===== src/rtl/gbt_link_reset_sequencer_pkg.sv =====
// Shared types for the GBT link reset sequencer: FSM state encoding,
// timer/counter widths and a saturating increment helper.
package MCPkg;

  typedef enum logic [1:0] {
    ST_PLL_RST    = 2'd0,
    ST_LOCK_WAIT  = 2'd1,
    ST_READY_WAIT = 2'd2,
    ST_LINKED     = 2'd3
  } t_link_seq_state;

  localparam int unsigned TIMER_W = 12;
  localparam int unsigned RETRY_W = 8;

  // Bit positions of the asynchronous status inputs in the synchroniser bank
  localparam int unsigned SYNC_LOS    = 0;
  localparam int unsigned SYNC_LOCKED = 1;
  localparam int unsigned SYNC_RX_RDY = 2;
  localparam int unsigned SYNC_TX_RDY = 3;
  localparam int unsigned SYNC_N      = 4;

  function automatic logic [TIMER_W-1:0] timer_sat_inc(input logic [TIMER_W-1:0] value);
    return (value == {TIMER_W{1'b1}}) ? value : value + 1'b1;
  endfunction

endpackage


===== src/rtl/gbt_link_reset_sequencer_sync_2ff.sv =====
// Single-bit two-flop synchroniser with asynchronous active-low reset.
module sync_2ff (
  input  logic clk,
  input  logic rst_n,
  input  logic d,
  output logic q
);

  logic meta_reg;
  logic q_reg;

  always_ff @(posedge clk or negedge rst_n) begin
    if (!rst_n) begin
      meta_reg <= 1'b0;
      q_reg    <= 1'b0;
    end else begin
      meta_reg <= d;
      q_reg    <= meta_reg;
    end
  end

  assign q = q_reg;

endmodule


===== src/rtl/gbt_link_reset_sequencer.sv =====
// Brings up a GBT link: pulses the 40 MHz PLL reset, waits for lock, releases
// the GBT core and declares the link up once rx/tx ready have been stable.
module gbt_link_reset_sequencer
  import MCPkg::*;
#(
  parameter int unsigned G_PLL_RST_MS  = 2,
  parameter int unsigned G_LOCK_TO_MS  = 100,
  parameter int unsigned G_READY_TO_MS = 2400,
  parameter int unsigned G_HOLD_MS     = 10
) (
  input  logic               clk_ik,
  input  logic               rst_n_ia,
  input  logic               tick_1ms_i,
  input  logic               los_i,
  input  logic               pll_locked_i,
  input  logic               rx_ready_i,
  input  logic               tx_ready_i,
  input  logic               force_reset_i,
  output logic               pll_reset_o,
  output logic               gbt_reset_o,
  output logic               link_up_o,
  output logic [1:0]         state_o,
  output logic [RETRY_W-1:0] retry_cnt_o,
  output logic               lol_evt_o
);

  // Terminal timer values: the N-th tick after entry arrives while the timer holds N-1
  localparam logic [TIMER_W-1:0] PLL_RST_LAST  = TIMER_W'(G_PLL_RST_MS - 1);
  localparam logic [TIMER_W-1:0] LOCK_TO_LAST  = TIMER_W'(G_LOCK_TO_MS - 1);
  localparam logic [TIMER_W-1:0] READY_TO_LAST = TIMER_W'(G_READY_TO_MS - 1);
  localparam logic [TIMER_W-1:0] HOLD_LAST     = TIMER_W'(G_HOLD_MS - 1);

  logic [SYNC_N-1:0] async_in;
  logic [SYNC_N-1:0] sync_in;

  assign async_in[SYNC_LOS]    = los_i;
  assign async_in[SYNC_LOCKED] = pll_locked_i;
  assign async_in[SYNC_RX_RDY] = rx_ready_i;
  assign async_in[SYNC_TX_RDY] = tx_ready_i;

  generate
    for (genvar gi = 0; gi < SYNC_N; gi++) begin : g_sync
      sync_2ff u_sync (
        .clk   (clk_ik),
        .rst_n (rst_n_ia),
        .d     (async_in[gi]),
        .q     (sync_in[gi])
      );
    end
  endgenerate

  logic los;
  logic locked;
  logic ready_ok;

  assign los      = sync_in[SYNC_LOS];
  assign locked   = sync_in[SYNC_LOCKED];
  assign ready_ok = sync_in[SYNC_RX_RDY] & sync_in[SYNC_TX_RDY];

  t_link_seq_state    state_reg, state_next;
  logic [TIMER_W-1:0] timer_reg, timer_next;
  logic [TIMER_W-1:0] ready_to_reg, ready_to_next;
  logic [RETRY_W-1:0] retry_reg, retry_next;
  logic               pll_reset_reg, pll_reset_next;
  logic               gbt_reset_reg, gbt_reset_next;
  logic               link_up_reg, link_up_next;
  logic               lol_evt_reg, lol_evt_next;
  logic               retry_inc;

  always_comb begin
    state_next    = state_reg;
    timer_next    = timer_reg;
    ready_to_next = ready_to_reg;
    retry_inc     = 1'b0;
    lol_evt_next  = 1'b0;

    if (force_reset_i) begin
      state_next = ST_PLL_RST;
    end else begin
      unique case (state_reg)
        ST_PLL_RST: begin
          if (los) begin
            timer_next = '0;
          end else if (tick_1ms_i) begin
            if (timer_reg == PLL_RST_LAST) state_next = ST_LOCK_WAIT;
            else                           timer_next = timer_sat_inc(timer_reg);
          end
        end

        ST_LOCK_WAIT: begin
          if (los) begin
            state_next = ST_PLL_RST;
            retry_inc  = 1'b1;
          end else if (tick_1ms_i && timer_reg == LOCK_TO_LAST) begin
            state_next = ST_PLL_RST;
            retry_inc  = 1'b1;
          end else if (locked) begin
            state_next = ST_READY_WAIT;
          end else if (tick_1ms_i) begin
            timer_next = timer_sat_inc(timer_reg);
          end
        end

        // timer_reg is the stability (hold) timer here; ready_to_reg runs from entry
        ST_READY_WAIT: begin
          if (los) begin
            state_next = ST_PLL_RST;
            retry_inc  = 1'b1;
          end else if (tick_1ms_i && ready_to_reg == READY_TO_LAST) begin
            state_next = ST_PLL_RST;
            retry_inc  = 1'b1;
          end else if (ready_ok && tick_1ms_i && timer_reg == HOLD_LAST) begin
            state_next = ST_LINKED;
          end else begin
            if (tick_1ms_i) ready_to_next = timer_sat_inc(ready_to_reg);
            if (!ready_ok)       timer_next = '0;
            else if (tick_1ms_i) timer_next = timer_sat_inc(timer_reg);
          end
        end

        ST_LINKED: begin
          if (los || !ready_ok || !locked) begin
            state_next   = ST_PLL_RST;
            retry_inc    = 1'b1;
            lol_evt_next = 1'b1;
          end else if (tick_1ms_i) begin
            timer_next = timer_sat_inc(timer_reg);
          end
        end

        default: state_next = ST_PLL_RST;
      endcase
    end

    // Every state entry (including a forced re-entry of PLL_RST) starts both timers afresh
    if (force_reset_i || state_next != state_reg) begin
      timer_next    = '0;
      ready_to_next = '0;
    end

    retry_next = (retry_inc && retry_reg != {RETRY_W{1'b1}}) ? retry_reg + 1'b1 : retry_reg;

    pll_reset_next = (state_next == ST_PLL_RST);
    gbt_reset_next = (state_next == ST_PLL_RST) || (state_next == ST_LOCK_WAIT);
    link_up_next   = (state_next == ST_LINKED);
  end

  always_ff @(posedge clk_ik or negedge rst_n_ia) begin
    if (!rst_n_ia) begin
      state_reg     <= ST_PLL_RST;
      timer_reg     <= '0;
      ready_to_reg  <= '0;
      retry_reg     <= '0;
      pll_reset_reg <= 1'b1;
      gbt_reset_reg <= 1'b1;
      link_up_reg   <= 1'b0;
      lol_evt_reg   <= 1'b0;
    end else begin
      state_reg     <= state_next;
      timer_reg     <= timer_next;
      ready_to_reg  <= ready_to_next;
      retry_reg     <= retry_next;
      pll_reset_reg <= pll_reset_next;
      gbt_reset_reg <= gbt_reset_next;
      link_up_reg   <= link_up_next;
      lol_evt_reg   <= lol_evt_next;
    end
  end

  assign pll_reset_o = pll_reset_reg;
  assign gbt_reset_o = gbt_reset_reg;
  assign link_up_o   = link_up_reg;
  assign state_o     = state_reg;
  assign retry_cnt_o = retry_reg;
  assign lol_evt_o   = lol_evt_reg;

endmodule


===== config.mk =====
export PLATFORM = ihp-sg13g2
export DESIGN_NAME = gbt_link_reset_sequencer
export DESIGN_NICKNAME = d
export VERILOG_FILES = /design/src/rtl/gbt_link_reset_sequencer_pkg.sv /design/src/rtl/gbt_link_reset_sequencer_sync_2ff.sv /design/src/rtl/gbt_link_reset_sequencer.sv
export SDC_FILE = /design/constraint.sdc
export NUM_CORES = 1
export LEC_CHECK = 0
export BUFFER_PORTS_ARGS = -buffer_cell sg13g2_buf_2
export CAP_MARGIN = 30
export CORE_ASPECT_RATIO = 0.8
export CORE_MARGIN = 20
export CORE_UTILIZATION = 53
export CTS_BUF_LIST = sg13g2_buf_16
export CTS_CLUSTER_SIZE = 4
export DETAILED_ROUTE_END_ITERATION = 7
export GPL_TIMING_DRIVEN = 0
export PLACE_DENSITY = 0.78
export REMOVE_ABC_BUFFERS = 1
export SETUP_SLACK_MARGIN = 0.2
export SLEW_MARGIN = 0
export SYNTH_ARGS = -nofsm -noshare
export SYNTH_HDL_FRONTEND = slang
export SYNTH_SLANG_ARGS = --single-unit

===== constraint.sdc =====
create_clock -name clk_ik -period 1.3 [get_ports clk_ik]
set_input_delay 0.065 -clock clk_ik [delete_from_list [all_inputs] [get_ports clk_ik]]
set_output_delay 0.065 -clock clk_ik [all_outputs]
set_load 0.1 [all_outputs]

==> results of run 1 <==
[final cells by class]
type | instances | area [um^2]
sequential | 46 | 2270
fill | 308 | 2040
multi-input combinational | 170 | 2020
timing repair buffer | 83 | 820
clock buffer | 9 | 408
inverter | 10 | 54.4
clock inverter | 2 | 10.9
[worst min-delay path by stage]
| stage | from | to | slack (ns) | depth (start not counted) |
|---|---|---|---|---|
| floorplan | los_i | g_sync[0].u_sync.meta_reg | 0.1 | 0 |
| global placement | rx_ready_i | g_sync[2].u_sync.meta_reg | 0.16 | 1 |
| detailed placement | rx_ready_i | g_sync[2].u_sync.meta_reg | 0.16 | 1 |
| CTS | force_reset_i | state_o[1] | 0.06 | 2 |
| global route | force_reset_i | state_o[1] | 0.08 | 2 |
| finish | force_reset_i | gbt_reset_o | 0.07 | 2 |
[through the flow]
stage | util | area [um^2] | std cells
3_3_place_gp | 0.573 | 4370 | 247
5_1_grt | 0.733 | 5580 | 320
3_5_place_dp | 0.590 | 4500 | 265
6_report | 0.733 | 5580 | 320
4_1_cts | 0.712 | 5430 | 308
2_1_floorplan | - | 4180 | 226
[routing by layer]
metal / part of all wire / track usage
Metal2: 0.53 / 0.176
Metal3: 0.42 / 0.0957
Metal4: 0.050 / 0.00141
Metal5: 0 / 0
[cell usage after synthesis (2+ instances only)]
master / instances / area (um^2)
or3_1: 2 / 25.4
nor2b_1: 4 / 36.3
nor3_2: 9 / 147
and3_1: 4 / 50.8
nand3_1: 15 / 136
xor2_1: 13 / 189
buf_4: 5 / 72.6
nor2_1: 21 / 152
nand3b_1: 2 / 25.4
inv_1: 10 / 54.4
a21oi_1: 13 / 118
nand2_1: 11 / 79.8
o21ai_1: 11 / 99.8
dfrbpq_1: 46 / 2250
nor4_1: 5 / 54.4
a221oi_1: 3 / 43.5
and2_1: 13 / 118
and4_1: 4 / 58.1
nand2b_1: 6 / 54.4
mux2_1: 3 / 54.4
nor3_1: 6 / 54.4
nand4_1: 8 / 87.1
a21o_1: 5 / 63.5
nor4_2: 6 / 131
xnor2_1: 2 / 29.0
buf_1: 2 / 14.5
[kinds of logic after synthesis]
| kind of cell | share of synthesized area |
|---|---|
| buffers and inverters | 0.0486 |
| AND/OR/NAND/NOR | 0.290 |
| multiplexers | 0.0126 |
| AO/OA/AOI/OAI | 0.0783 |
| flip-flops | 0.520 |
| XOR/XNOR | 0.0503 |
[timing repair]
| item | CTS | global route |
|---|---|---|
| setup endpoints to repair | 37 | 37 |
| setup buffers | 28 | 12 |
| pin swaps | 33 | 18 |
| hold buffers | 4 | 0 |
| endpoints found under the hold margin | 4 | 0 |
| resized for setup | 47 | 14 |
[power breakdown]
part / switching [mW] / internal (mW) / total (mW)
logic: 0.169 / 0.0784 / 0.247
clock network: 0.425 / 1.01 / 1.43
registers: 0.0186 / 1.95 / 1.97
[worst reg2reg max path, stage delays in order (launching register included)]
cell and delay, ns:
dfrbpq_2 0.19, and4_1 0.17, and4_2 0.19, a21oi_2 0.08, a221oi_1 0.22, buf_1 0.13
buf_1 0.07, buf_1 0.06, buf_1 0.07, a21o_1 0.14, nand2b_1 0.06
==> impl_metrics.json, run 1 <==
{
  "cts.sinks": 46,
  "min_period_ns": 1.49,
  "fin_ws_ns": -0.190,
  "violations": "negative setup slack",
  "grt_usage": 0.0654,
  "die_h_um": 121,
  "layout.nets": 328,
  "die_w_um": 141,
  "syn_inst": 235,
  "finalSetupTns_ns": -2.79,
  "antenna_found_initial": 0,
  "metal4WireLength_um": 414,
  "drv_fanout": 0,
  "first_pass_iters": 4,
  "power.density_mw_per_mm2": 654,
  "worst_setup_path_start_kind": "flop",
  "start_util": 0.569,
  "io_buffers": 21,
  "numCtsBuffers": 9,
  "via_count": 2060,
  "r2r_end": "pll_reset_o",
  "status": "finished, violations left",
  "wirelength_metal2_um": 4410,
  "ys_seq_area_frac": 0.520,
  "rsz0062_at_grt": "true",
  "core_area_mm2": 0.00762,
  "timing.rr.start": "ready_to_reg[2]",
  "drc": 0,
  "overflow": 0,
  "diodes": 0,
  "r2r_slack_ns": -0.19,
  "gp_congestion": 0.476,
  "route.metal3.wl_um": 3470,
  "first_iter_violations": 133,
  "worstMarginPinSlew_ns": 0.354,
  "ctsHtreeMaxLevel": 3,
  "synthFlopType": "dfrbpq_1",
  "critPathMaxStageDelay_ns": 0.22,
  "drv_slew": 0,
  "ir_worst_vdd_mv": 7.71,
  "reg2regPathDepth": 10,
  "relSlewSlack": 0.859,
  "max_freq_mhz": 671,
  "wl_per_cell_um": 25.9,
  "leakage_nw": 172,
  "skew_ns": 0.00267,
  "routed_wl_um": 8290,
  "arrival_ns": 1.53,
  "final_antenna_net_count": 0,
  "dieArea_mm2": 0.0171,
  "end_kind": "flop",
  "p_total_mw": 3.65,
  "cts_root_buf": "buf_16",
  "syn_area_mm2": 0.00433,
  "first_global_vias": 2023,
  "grt_max_degree": 9,
  "cp_common_cell": "buf_1",
  "synth_cell_types": 32,
  "clock_path_buffers": 2,
  "grt_pass1_wl_um": 12600,
  "whs_ns": 0.0671,
  "cp_num_cells": 10,
  "layout_common_cells": "buf_1, dfrbpq_1, buf_2, nand3_1, nor2_2",
  "finalCritPeriodShare": 1.15,
  "critical-path-top-delay-family": "compound AO/OA/AOI/OAI gates",
  "post-place-ws_ns": -0.565,
  "syn_avg_cell_area_um2": 18.4,
  "clk_pin_slew_ns": 0.02,
  "crit_chain": "and4_1 > and4_2 > a21oi_2 > a221oi_1 > buf_1 > buf_1 > buf_1 > buf_1 > a21o_1 > nand2b_1",
  "drive_above_1_share": 0.306,
  "ys_warn_count": 1,
  "insertion_delay_ns": 0.16,
  "rows": 20,
  "endpoint": "pll_reset_o",
  "setup_viol": 35,
  "nWellTaps": 0,
  "synthToLayoutAreaGrowth_pct": 28.9,
  "critPathBufInv": 4,
  "drv_cap": 0,
  "final_common_cell": "buf_1",
  "io_pins": 22,
  "worstSetupStartpoint": "ready_to_reg[2]",
  "cts_tree": "done",
  "cp_max_fo": 3,
  "slowest_stage": "a221oi_1",
  "ys_ff_latch": 46,
  "vias_per_cell": 6.44,
  "hold_viol_final": 0,
  "path_class": "reg -> reg",
  "hold_path.class": "in -> reg",
  "dp_hpwl_um": 5010,
  "required_ns": 1.34
}
(Power assumes the default switching activity.)
==> inputs of run 2 (changes only) <==
--- a/config.mk
+++ b/config.mk
@@ -5,6 +5,7 @@
 export SDC_FILE = /design/constraint.sdc
 export NUM_CORES = 1
 export LEC_CHECK = 0
+export ABC_AREA = 1
 export BUFFER_PORTS_ARGS = -buffer_cell sg13g2_buf_2
 export CAP_MARGIN = 30
 export CORE_ASPECT_RATIO = 0.8
==> run 2 against run 1 <==
Effect of this change: the run still ends with negative setup slack unresolved; combinational power up 25%; power increased by 2.9%; largest cell class unchanged; highest routed layer is now Metal5; first-iteration DRC count grew to 3.5 times the previous value; critical path depth is 8 higher.
==> impl_metrics.json, run 2 <==
{
  "drc": 0,
  "nWellTaps": 0,
  "routed_wl_um": 15100,
  "dieArea_mm2": 0.0173,
  "diodes": 0,
  "ys_warn_count": 1,
  "critPathBufInv": 11,
  "whs_ns": 0.0861,
  "leakage_nw": 136,
  "via_count": 3214,
  "placed_area_mm2": 0.00466,
  "clock_path_buffers": 2,
  "synthFlopType": "dfrbpq_1",
  "end_kind": "flop",
  "route.metal3.wl_um": 5560,
  "ctsHtreeMaxLevel": 3,
  "io_pins": 22,
  "netlist_top_cells_count": "nand2_1, dfrbpq_1, nor2_1",
  "wirelength_metal2_um": 6450,
  "first_pass_iters": 4,
  "p_total_mw": 3.76,
  "min_period_ns": 1.84,
  "grt_usage": 0.0908,
  "timing.rr.start": "timer_reg[2]",
  "slowest_stage": "dfrbpq_1",
  "antenna_found_initial": 0,
  "syn_area_mm2": 0.00441,
  "dp_hpwl_um": 5290,
  "die_w_um": 142,
  "worstSetupStartpoint": "timer_reg[2]",
  "cts.sinks": 46,
  "reg2regPathDepth": 18,
  "cp_max_fo": 3,
  "stdcell_area_mm2": 0.00668,
  "skew_ns": 0.00839,
  "drive_above_1_share": 0.385,
  "setup_viol": 35,
  "yosysTopAreaCellShare": 0.511,
  "grt_max_degree": 9,
  "cp_num_cells": 18,
  "io_buffers": 21,
  "worstMarginPinSlew_ns": 0.386,
  "violations": "negative setup slack",
  "drv_cap": 0,
  "synth_cell_types": 24,
  "die_h_um": 122,
  "cp_common_cell": "buf_2",
  "worst_setup_path_start_kind": "flop",
  "critical-path-top-delay-family": "buffers and inverters",
  "path_class": "reg -> reg",
  "yosysTopAreaCell": "dfrbpq_1",
  "ys_ff_latch": 46,
  "hold_path_depth": 2,
  "required_ns": 1.34,
  "layout_common_cells": "buf_1, buf_2, nor2_2, nand2_2, dfrbpq_1",
  "r2r_end": "pll_reset_o",
  "core_area_mm2": 0.00769,
  "vias_per_cell": 6.84,
  "syn_inst": 300,
  "utilization": 0.868,
  "syn_avg_cell_area_um2": 14.7,
  "relSlewSlack": 0.846,
  "finalCritPeriodShare": 1.42,
  "first_iter_violations": 466,
  "ir_worst_vdd_mv": 5.92,
  "arrival_ns": 1.88,
  "clk_pin_slew_ns": 0.03,
  "synthToLayoutAreaGrowth_pct": 51.4,
  "critPathMaxStageDelay_ns": 0.22,
  "first_global_vias": 2635,
  "synth_most_common_cell": "nand2_1",
  "power.density_mw_per_mm2": 562,
  "endpoint": "pll_reset_o",
  "crit_chain": "nor2_2 > nand2_2 > nor2_2 > nand2_2 > a22oi_1 > buf_1 > buf_1 > buf_1 > buf_2 > buf_2 > buf_2 > buf_2 > buf_2 > buf_2 > buf_2 > nand3_1 > inv_2 > o21ai_1",
  "insertion_delay_ns": 0.17,
  "max_freq_mhz": 543,
  "cts_root_buf": "buf_16",
  "start_util": 0.574,
  "overflow": 0,
  "rows": 20,
  "layout.nets": 478,
  "grt_pass1_wl_um": 17100,
  "rsz0062_at_grt": "true",
  "numCtsBuffers": 9,
  "final_common_cell": "buf_1",
  "final_antenna_net_count": 0,
  "fin_ws_ns": -0.543,
  "drv_slew": 0,
  "ys_seq_area_frac": 0.511,
  "gp_congestion": 0.471,
  "hold_path.class": "in -> reg",
  "hold_viol_final": 0,
  "r2r_slack_ns": -0.54,
  "wl_per_cell_um": 32.1,
  "status": "finished, violations left",
  "metal4WireLength_um": 3000,
  "cts_tree": "done",
  "drv_fanout": 0,
  "synth.area.top_cells": "dfrbpq_1, nand2_1, nor2_1, nand3_1, xnor2_1"
}
==> run 2: layout make-up <==
type	count	area (um^2)
Clock buffer	9	408
Clock inverter	2	10.9
Fill cell	198	1010
Inverter	33	200
Multi-Input combinational cell	217	2250
Sequential cell	46	2280
Timing Repair Buffer	163	1530
==> run 2: logic make-up (layout without fill, tap and decap cells) <==
logic type,Yosys count,in the layout,share of synthesized area
flops,46,46,0.511
simple gates,168,168,0.311
compound gates,32,32,0.0695
buf+inv,37,207,0.0530
xor+xnor,17,17,0.0559
==> run 2: per-stage QoR <==
step | TNS [ns] | cells | setup slack (ns)
global placement | -6.87 | 317 | -0.371
CTS | -2.62 | 439 | -0.187
global route | -14.29 | 470 | -0.652
floorplan | -7.92 | 296 | -0.335
detailed placement | -10.66 | 332 | -0.655
finish | -11.70 | 470 | -0.543
==> run 2: timing repair <==
action,4_1_cts,5_1_grt
endpoints found under the setup margin,37,37
resized for setup,87,61
setup buffers,92,31
hold buffers,4,0
pin swaps,33,44
endpoints found under the hold margin,4,0
==> run 2: how the worst min path moves through the flow <==
stage / startpoint / endpoint / slack [ns]
detailed placement: pll_locked_i / g_sync[1].u_sync.meta_reg / 0.16
CTS: force_reset_i / state_o[0] / 0.05
finish: force_reset_i / state_o[0] / 0.09
global placement: los_i / g_sync[0].u_sync.meta_reg / 0.16
floorplan: los_i / g_sync[0].u_sync.meta_reg / 0.1
global route: force_reset_i / state_o[0] / 0.09
==> run 2: per-layer routing <==
layer / vias to the layer above / global-route usage / share of wire
Metal2: 1460 / 0.250 / 0.43
Metal1: 1335 / - / -
Metal5: - / 0 / 0.0052
Metal4: 16 / 0.0162 / 0.20
Metal3: 403 / 0.118 / 0.37
==> run 2: where the power goes <==
group / total (mW) / switching, mW / internal (mW)
logic: 0.309 / 0.198 / 0.111
clock network: 1.47 / 0.457 / 1.01
registers: 1.98 / 0.0252 / 1.95
total: 3.76 / 0.680 / 3.08
==> inputs of run 3 (changes only) <==
--- a/config.mk
+++ b/config.mk
@@ -11,9 +11,10 @@
 export CORE_ASPECT_RATIO = 0.8
 export CORE_MARGIN = 20
 export CORE_UTILIZATION = 53
-export CTS_BUF_LIST = sg13g2_buf_16
+export CTS_CLUSTER_DIAMETER = 60
 export CTS_CLUSTER_SIZE = 4
 export DETAILED_ROUTE_END_ITERATION = 7
+export GPL_ROUTABILITY_DRIVEN = 0
 export GPL_TIMING_DRIVEN = 0
 export PLACE_DENSITY = 0.78
 export REMOVE_ABC_BUFFERS = 1
==> run 3 against run 2 <==
Effect of this change: critical path depth is 2 higher; sequential power hardly changed; register-to-register slack better by 0.16 ns; cell count is 4.5% lower; the flow still finishes with violations (negative setup slack); largest power group unchanged; clock power is 62% lower; die area stayed put.
==> impl_metrics.json, run 3 (synthesis results as in run 2) <==
{
  "synthToLayoutAreaGrowth_pct": 40.6,
  "stdcell_area_mm2": 0.00621,
  "relSlewSlack": 0.834,
  "worstMarginPinSlew_ns": 0.417,
  "dp_cells": 332,
  "hold_viol_final": 0,
  "ctsHtreeMaxLevel": 3,
  "cp_max_fo": 4,
  "r2r_slack_ns": -0.38,
  "grt_pass1_wl_um": 16600,
  "final-instance-count-excl-fill": 449,
  "metal4WireLength_um": 1520,
  "drv_cap": 0,
  "dieArea_mm2": 0.0173,
  "power_frac_comb": 0.116,
  "grt_max_degree": 9,
  "p_total_mw": 2.85,
  "rsz0062_at_grt": "true",
  "highest_layer": "Metal5",
  "finalCritPeriodShare": 1.29,
  "status": "finished, violations left",
  "required_ns": 1.42,
  "drv_fanout": 0,
  "diodes": 0,
  "vias_per_cell": 6.12,
  "first_iter_violations": 233,
  "overflow": 0,
  "first_global_vias": 2613,
  "routed_wl_um": 11300,
  "placed_area_mm2": 0.00466,
  "utilization": 0.807,
  "path_class": "reg -> reg",
  "drv_slew": 0,
  "hold_path.class": "in -> reg",
  "power.density_mw_per_mm2": 460,
  "dp_hpwl_um": 5290,
  "leakage_nw": 149,
  "finalSetupTns_ns": -8.22,
  "antenna_found_initial": 0,
  "switching_share": 0.181,
  "clk_pin_slew_ns": 0.06,
  "worst_setup_path_start_kind": "flop",
  "die_w_um": 142,
  "setup_viol": 31,
  "grt_usage": 0.0864,
  "numCtsBuffers": 9,
  "ir_worst_vdd_mv": 3.09,
  "via_count": 2750,
  "end_kind": "flop",
  "switchingPower_mw": 0.516,
  "skew_ns": 0.0126,
  "drc": 0,
  "cts.sinks": 46,
  "hold_path_depth": 4,
  "wirelength_metal2_um": 5230,
  "final_antenna_net_count": 0,
  "io_pins": 22,
  "seqPwrFrac": 0.689,
  "layout_common_cells": "buf_1, buf_2, nor2_2, nand2_1, dfrbpq_1",
  "cts_tree": "done",
  "max_freq_mhz": 595,
  "layout.nets": 457,
  "reg2regPathDepth": 20,
  "arrival_ns": 1.80,
  "core_area_mm2": 0.00769,
  "violations": "negative setup slack",
  "min_period_ns": 1.68,
  "first_pass_iters": 4,
  "p_int_mw": 2.34,
  "die_h_um": 122,
  "final_common_cell": "buf_1",
  "io_buffers": 21,
  "start_util": 0.574,
  "route.metal3.wl_um": 4440,
  "cts_root_buf": "buf_4",
  "drive_above_1_share": 0.365,
  "clock_path_buffers": 2,
  "wl_per_cell_um": 25.1,
  "nWellTaps": 0,
  "insertion_delay_ns": 0.23,
  "pwr-share-clk": 0.196,
  "fin_ws_ns": -0.380,
  "rows": 20,
  "nFillCells": 264
}
## run 3: changes by cell type in the layout (fill, tap and decap cells not counted), moves of 3 or more
cell	change
dfrbpq_2	+4
nand2_1	+6
buf_8	+3
buf_4	+10
dfrbpq_1	-4
buf_16	-10
nand2_2	-6
buf_1	-13
buf_2	-12
## run 3: final cells by class
type | count | area, um^2 | area share
Clock buffer | 9 | 131 | 0.0211
Multi-Input combinational cell | 217 | 2200 | 0.354
Timing Repair Buffer | 142 | 1390 | 0.223
Sequential cell | 46 | 2280 | 0.368
Clock inverter | 2 | 10.9 | 0.00175
Inverter | 33 | 194 | 0.0313
## run 3: layer usage
metal,track usage,vias to the layer above
Metal4,0.0170,11
Metal5,0,-
Metal2,0.230,1235
Metal1,-,1289
Metal3,0.116,215
## run 3: final timing paths
path	startpoint	endpoint
min in group asynchronous	rst_n_ia	retry_cnt_o[4]
worst min-delay path	tick_1ms_i	timer_reg[9]
worst min register to register	g_sync[0].u_sync.meta_reg	g_sync[0].u_sync.q
worst max register to register	timer_reg[0]	timer_reg[2]
worst max-delay path	timer_reg[0]	timer_reg[2]
max in group asynchronous	rst_n_ia	retry_cnt_o[2]
## run 3: power by group through the flow
stage                     logic, mW  registers, mW  clock network [mW]
after floorplan              0.0577           2.05                   0
after global placement        0.178           1.98                   0
after detailed placement      0.191           1.99                   0
after CTS                     0.284           1.96               0.557
after global routing          0.345           1.97               0.614
final                         0.330           1.97               0.559
## run 3: metrics by stage
stage	hold WS [ns]	setup slack (ns)
floorplan	0.0972	-0.335
global placement	0.156	-0.371
detailed placement	0.156	-0.655
CTS	0.100	-0.129
global route	0.124	-0.453
finish	0.139	-0.380
## run 3: critical path, cell delays in order (launching register included)
cell and delay, ns:
dfrbpq_2 0.21, nand2_2 0.05, buf_1 0.08, buf_1 0.08, buf_1 0.08, buf_1 0.08, buf_1 0.07, buf_1 0.07
buf_1 0.07, buf_1 0.08, buf_1 0.07, buf_2 0.08, buf_1 0.07, buf_1 0.08, buf_1 0.08, buf_1 0.08
nand2_2 0.06, nand2_2 0.04, nand2_2 0.06, a21oi_2 0.07, nor2_2 0.05
## run 3: what timing repair did
item                       4_1_cts  5_1_grt
gates resized for setup         87       49
hold endpoints to repair         5        0
setup buffers                   90       11
hold buffers                     5        0
setup endpoints to repair       35       37
pin swaps                       31       14
